**config.mk**
```make
export PLATFORM = ihp-sg13g2
export DESIGN_NAME = tc_serial_to_signmag
export DESIGN_NICKNAME = d
export VERILOG_FILES = /design/src/rtl/tc_pkg.sv /design/src/rtl/tc_serial_cell.sv /design/src/rtl/tc_serial_to_signmag.sv
export SDC_FILE = /design/constraint.sdc
export NUM_CORES = 1
export LEC_CHECK = 0
export BUFFER_PORTS_ARGS = -buffer_cell sg13g2_buf_1
export CORE_UTILIZATION = 40
export DETAILED_ROUTE_END_ITERATION = 16
export GPL_ROUTABILITY_DRIVEN = 0
export GPL_TIMING_DRIVEN = 0
export PLACE_DENSITY = 0.71
export SLEW_MARGIN = 40
export SYNTH_ARGS = -nofsm -noshare
export SYNTH_HDL_FRONTEND = slang
export SYNTH_SLANG_ARGS = --single-unit
```
**constraint.sdc**
```tcl
create_clock -name clk -period 2.1 [get_ports clk]
set_input_delay 0.42 -clock clk [delete_from_list [all_inputs] [get_ports clk]]
set_output_delay 0.42 -clock clk [all_outputs]
set_load 0.1 [all_outputs]
```
**src/rtl/tc_pkg.sv**
```systemverilog
// Shared definitions for the two's-complement serial converters.
// Provides the FSM state encoding and the default word width.
package tc_pkg;

    localparam int unsigned TC_WIDTH = 8;

    localparam logic [1:0] ST_IDLE  = 2'd0;
    localparam logic [1:0] ST_SHIFT = 2'd1;
    localparam logic [1:0] ST_DONE  = 2'd2;

    typedef enum logic [1:0] {
        IDLE  = ST_IDLE,
        SHIFT = ST_SHIFT,
        DONE  = ST_DONE
    } state_t;

endpackage

```
**src/rtl/tc_serial_cell.sv**
```systemverilog
// One-bit LSB-first negation cell: passes bits through until the first 1 has
// been seen, then inverts every following bit when neg is set.
// Ports:
//   clk, rst_n : clock, asynchronous active-low reset
//   b          : current serial input bit
//   neg        : invert-after-first-one enable for this word
//   start      : clears the seen-one history at the start of a word
//   en         : advances the history by one bit
//   r          : converted output bit (combinational from b and history)
module tc_serial_cell (
    input  logic clk,
    input  logic rst_n,
    input  logic b,
    input  logic neg,
    input  logic start,
    input  logic en,
    output logic r
);

    logic seen_one;

    // History of whether a 1 has already passed through this word.
    always_ff @(posedge clk or negedge rst_n) begin
        if (!rst_n) begin
            seen_one <= 1'b0;
        end else if (start) begin
            seen_one <= 1'b0;
        end else if (en) begin
            seen_one <= seen_one | b;
        end
    end

    // The first 1 itself is copied; only bits after it are inverted.
    assign r = (neg & seen_one) ? ~b : b;

endmodule

```
**src/rtl/tc_serial_to_signmag.sv**
```systemverilog
// Bit-serial two's-complement to sign-magnitude converter.
// A word is accepted in IDLE, processed LSB-first over WIDTH cycles in SHIFT,
// and presented in DONE until the consumer takes it.
// Ports:
//   clk, rst_n          : clock, asynchronous active-low reset
//   in_valid/in_ready   : input handshake, in_data is the signed operand
//   out_valid/out_ready : output handshake
//   out_sign            : 1 for negative input
//   out_mag             : unsigned magnitude, exact for the most negative value
//   out_ovf             : magnitude needs all WIDTH bits
module tc_serial_to_signmag
    import tc_pkg::*;
#(
    parameter int unsigned WIDTH = TC_WIDTH
) (
    input  logic             clk,
    input  logic             rst_n,
    input  logic             in_valid,
    output logic             in_ready,
    input  logic [WIDTH-1:0] in_data,
    output logic             out_valid,
    input  logic             out_ready,
    output logic             out_sign,
    output logic [WIDTH-1:0] out_mag,
    output logic             out_ovf
);

    localparam int unsigned      CW       = $clog2(WIDTH);
    localparam logic [CW-1:0]    LAST     = CW'(WIDTH - 1);
    localparam logic [WIDTH-1:0] MSB_ONLY = {1'b1, {(WIDTH - 1){1'b0}}};

    state_t            state, state_d;
    logic [WIDTH-1:0]  sr, sr_d;
    logic [WIDTH-1:0]  res, res_d;
    logic [CW-1:0]     cnt, cnt_d;
    logic              neg, neg_d;
    logic              in_ready_d;
    logic              out_valid_d;
    logic              out_sign_d;
    logic [WIDTH-1:0]  out_mag_d;
    logic              out_ovf_d;
    logic              start_c;
    logic              en_c;
    logic              r_c;

    tc_serial_cell u_cell (
        .clk   (clk),
        .rst_n (rst_n),
        .b     (sr[0]),
        .neg   (neg),
        .start (start_c),
        .en    (en_c),
        .r     (r_c)
    );

    // State register.
    always_ff @(posedge clk or negedge rst_n) begin
        if (!rst_n) begin
            state <= IDLE;
        end else begin
            state <= state_d;
        end
    end

    // Next-state, datapath and registered-output next values.
    always_comb begin
        state_d     = state;
        sr_d        = sr;
        res_d       = res;
        cnt_d       = cnt;
        neg_d       = neg;
        out_valid_d = out_valid;
        out_sign_d  = out_sign;
        out_mag_d   = out_mag;
        out_ovf_d   = out_ovf;
        start_c     = 1'b0;
        en_c        = 1'b0;

        case (state)
            IDLE: begin
                if (in_valid) begin
                    sr_d    = in_data;
                    neg_d   = in_data[WIDTH-1];
                    cnt_d   = '0;
                    start_c = 1'b1;
                    state_d = SHIFT;
                end
            end
            SHIFT: begin
                en_c  = 1'b1;
                // Result fills from the MSB end so the first bit lands in bit 0.
                res_d = {r_c, res[WIDTH-1:1]};
                sr_d  = {1'b0, sr[WIDTH-1:1]};
                cnt_d = cnt + CW'(1);
                if (cnt == LAST) begin
                    state_d     = DONE;
                    out_valid_d = 1'b1;
                    out_sign_d  = neg;
                    out_mag_d   = res_d;
                    out_ovf_d   = neg & (res_d == MSB_ONLY);
                end
            end
            DONE: begin
                if (out_ready) begin
                    state_d     = IDLE;
                    out_valid_d = 1'b0;
                end
            end
            default: begin
                state_d     = IDLE;
                out_valid_d = 1'b0;
            end
        endcase

        in_ready_d = (state_d == IDLE);
    end

    // Datapath and output registers; in_ready comes out of reset high.
    always_ff @(posedge clk or negedge rst_n) begin
        if (!rst_n) begin
            sr        <= '0;
            res       <= '0;
            cnt       <= '0;
            neg       <= 1'b0;
            in_ready  <= 1'b1;
            out_valid <= 1'b0;
            out_sign  <= 1'b0;
            out_mag   <= '0;
            out_ovf   <= 1'b0;
        end else begin
            sr        <= sr_d;
            res       <= res_d;
            cnt       <= cnt_d;
            neg       <= neg_d;
            in_ready  <= in_ready_d;
            out_valid <= out_valid_d;
            out_sign  <= out_sign_d;
            out_mag   <= out_mag_d;
            out_ovf   <= out_ovf_d;
        end
    end

endmodule

```
==> impl_metrics.py <==
metrics = {
    "logic_synthesis": {
        "synthesis.area_sq_um": 2630,
        "synth-main-ff-cell": "dfrbpq_1",
        "synthCells": 121,
        "post-synth-top-area-fraction_pct": 63.4,
        "synth.largest_area_cell": "dfrbpq_1",
        "synth_fp_nets": 133,
        "netlist_top_cells_count": "dfrbpq_1, mux2_1, o21ai_1, a22oi_1, nand2_1",
        "synth_seq_area_share_pct": 63.4,
        "ys.warnings.count": 1,
        "yosysUniqueCellTypes": 17,
        "ys_seq_elements": 34,
        "synthTopCellsByArea": "dfrbpq_1, mux2_1, o21ai_1",
        "synth_most_common_cell": "dfrbpq_1",
        "post_synth.cell_area_avg_sq_um": 21.7,
    },
    "cells_and_area": {
        "seqCellArea_sq_um": 1670,
        "layout.cell_area.non_filler_sq_um": 3040,
        "areaGrowthSynthToFinish_pct": 15.6,
        "fin_util_pct": 47.5,
        "finalNonFillerCells": 170,
        "antenna-diode-count": 0,
        "fillerInstances": 376,
        "multiInputGateArea_sq_um": 844,
        "final_nets": 178,
        "drive_gt1_share_pct": 7.06,
    },
    "grt": {
        "wire_length_of_the_first_global_routing_pass_mm": 7.43,
        "antenna_found_initial": 0,
        "groute.usage.overall_pct": 5.13,
        "grt_max_degree": 9,
        "first_global_vias": 1152,
        "total_congestion_overflow_after_global_routing": 0,
    },
    "floorplanning": {
        "initial_util_pct": 41.1,
        "die_w_um": 116,
        "floorplan.die.height_um": 116,
        "rows": 21,
        "design.die.area_sq_um": 13500,
        "design.portCount": 24,
        "taps": 0,
        "core-area_sq_um": 6400,
    },
    "sta": {
        "post-route-min-period_ps": 1480,
        "fmax_mhz": 678,
        "hold_viol_final": 0,
        "tightest_slew_ps": 423,
        "final.period_utilization_pct": 70.3,
        "rsz0062_at_grt": "false",
        "worst_slew_slack_as_a_fraction_of_its_limit_pct": 83.1,
        "final.setup_skew_ps": 4.30,
        "timing_max_transition_violations_final": 0,
        "final-setup-viol-count": 0,
        "max_fanout_violation_count": 0,
        "finalSetupTns_ps": 0,
    },
    "hold_path": {
        "worst_hold_path_cell_count": 2,
        "min-delay-path-class": "flop to flop",
    },
    "setup_path": {
        "timing.critical_path.from_type": "flop",
        "critical_path_required_ps": 2190,
        "critical_path_start": "state[0]$_DFF_PN0_",
        "worst_ep_arrival_time_ps": 1570,
        "timing.reg2reg.setup_slack_ps": 620,
        "crit_path_end_kind": "flop",
        "worst_reg2reg_path_depth": 8,
        "crit_end": "out_ovf$_DFFE_PN0P_",
        "worstReg2RegStart": "state[0]$_DFF_PN0_",
        "worst_r2r_endpoint": "out_ovf$_DFFE_PN0P_",
        "path_class": "flop to flop",
        "crit_path_max_fanout": 8,
    },
    "power_and_ir_drop": {
        "power.ir.vdd_worst_mv": 3.71,
        "design_power_total_mw": 2.54,
        "switching_power_mw": 0.828,
        "seqPwrFrac_pct": 54.5,
        "leakagePower_nw": 225,
        "clkPwrFrac_pct": 12.7,
        "pwr_density_cell_nw_per_um2": 835,
        "internal_power_mw": 1.71,
        "comb_power_share_pct": 32.8,
        "netSwitchingFraction_pct": 32.7,
    },
    "clock_network": {
        "ctsRootBufferMaster": "buf_4",
        "number_of_buffers_created_by_cts": 9,
        "hold_buffers": 0,
        "number_of_gates_given_a_new_drive_strength_after_cts": 0,
        "tritoncts_clock_tree": "done",
        "clock_sinks": 34,
        "clkLatencyLatePin_ps": 220,
        "clkTransAtPathRegs_ps": 40,
        "ctsHtreeMaxLevel": 3,
        "cts_setup_buffers": 0,
        "clk_path_buf_depth": 2,
    },
    "place": {
        "detailedPlacementHpwl_mm": 3.34,
        "dpl_cell_area_sq_um": 2880,
        "io_buffers": 23,
        "numPlacedInstances": 155,
    },
    "routing": {
        "final_routed_wirelength_across_all_metal_layers_mm": 4.46,
        "vias": 1052,
        "vias_per_cell": 6.19,
        "drt-wirelength-per-cell_um": 26.2,
        "antenna_left": 0,
        "drt_iter0_markers": 46,
        "drt_drc_violations_left": 0,
        "firstDrtPassIters": 4,
    },
    "run_status": {
        "outcome": "complete, no violations",
    },
    "run": {
        "drv_cap": 0,
    },
}
## cell families (layout without fill, tap and decap cells)
logic type,count (synthesis),after routing,share of synthesized area (%)
AO/OA/AOI/OAI,27,27,10.1
buffers and inverters,14,63,4.56
multiplexers,19,19,13.1
AND/OR/NAND/NOR,26,26,8.35
flip-flops,34,34,63.4
XOR/XNOR,1,1,0.552
## through the flow
step	hold WS [ps]	setup WS [ps]
after floorplan	263	1160
after global placement	275	665
after detailed placement	281	654
after CTS	294	623
after global routing	306	449
final	292	624
## how the worst min path moves through the flow
| stage | start | end | slack, ps |
|---|---|---|---|
| final | sr[1]$_DFFE_PN0P_ | sr[1]$_DFFE_PN0P_ | 290 |
| after global placement | sr[2]$_DFFE_PN0P_ | sr[2]$_DFFE_PN0P_ | 280 |
| after CTS | sr[2]$_DFFE_PN0P_ | sr[2]$_DFFE_PN0P_ | 290 |
| after detailed placement | sr[5]$_DFFE_PN0P_ | sr[5]$_DFFE_PN0P_ | 280 |
| after floorplan | sr[1]$_DFFE_PN0P_ | sr[1]$_DFFE_PN0P_ | 260 |
| after global routing | sr[5]$_DFFE_PN0P_ | sr[5]$_DFFE_PN0P_ | 310 |
## power by group through the flow
stage | combinational [mW] | sequential, mW | clock, mW
after global routing | 0.890 | 1.41 | 0.357
after floorplan | 0.382 | 1.66 | 0
after global placement | 0.793 | 1.38 | 0
after CTS | 0.837 | 1.39 | 0.330
final | 0.832 | 1.38 | 0.322
after detailed placement | 0.833 | 1.39 | 0
## registers in the layout (all words and copies together) (netlist names)
register / cells
out_ovf: 1
cnt: 3
out_mag: 8
sr: 8
res: 7
neg: 1
state: 2
u_cell.seen_one: 1
out_sign: 1
out_valid: 1
in_ready: 1
## area by class of cell
type | instances | share of cell area, %
Buffer | 6 | 2.51
Sequential cell | 34 | 54.8
Multi-Input combinational cell | 73 | 27.8
Clock inverter | 6 | 1.07
Timing Repair Buffer | 34 | 8.12
Clock buffer | 9 | 4.30
Inverter | 8 | 1.43
## worst max-delay path, stage by stage (launching register included)
cell      delay, ps
dfrbpq_1        190
buf_8            70
buf_1           150
nand4_1         230
nor2_2          170
buf_8           110
buf_1           210
nand4_1         150
o21ai_1          60
## routing by layer
metal	track usage, %	routed length [um]	vias to the layer above
Metal1	-	-	548
Metal2	12.7	2410	494
Metal3	8.37	2030	10
Metal4	0	21	0
Metal5	0	0	-
## cells in the final DEF (no fill, tap or decap), drive strengths merged
| master | netlist | routed |
|---|---|---|
| nand4 | 2 | 2 |
| or3 | 1 | 1 |
| nand2 | 11 | 11 |
| buf | 6 | 49 |
| mux2 | 19 | 19 |
| o21ai | 14 | 14 |
| xnor2 | 1 | 1 |
| nor4 | 2 | 2 |
| nor2 | 6 | 6 |
| dfrbpq | 34 | 34 |
| a21oi | 2 | 2 |
| a22oi | 11 | 11 |
| inv | 8 | 14 |
| nor2b | 2 | 2 |
| nand2b | 2 | 2 |
Power figures use the tool's default switching activity.
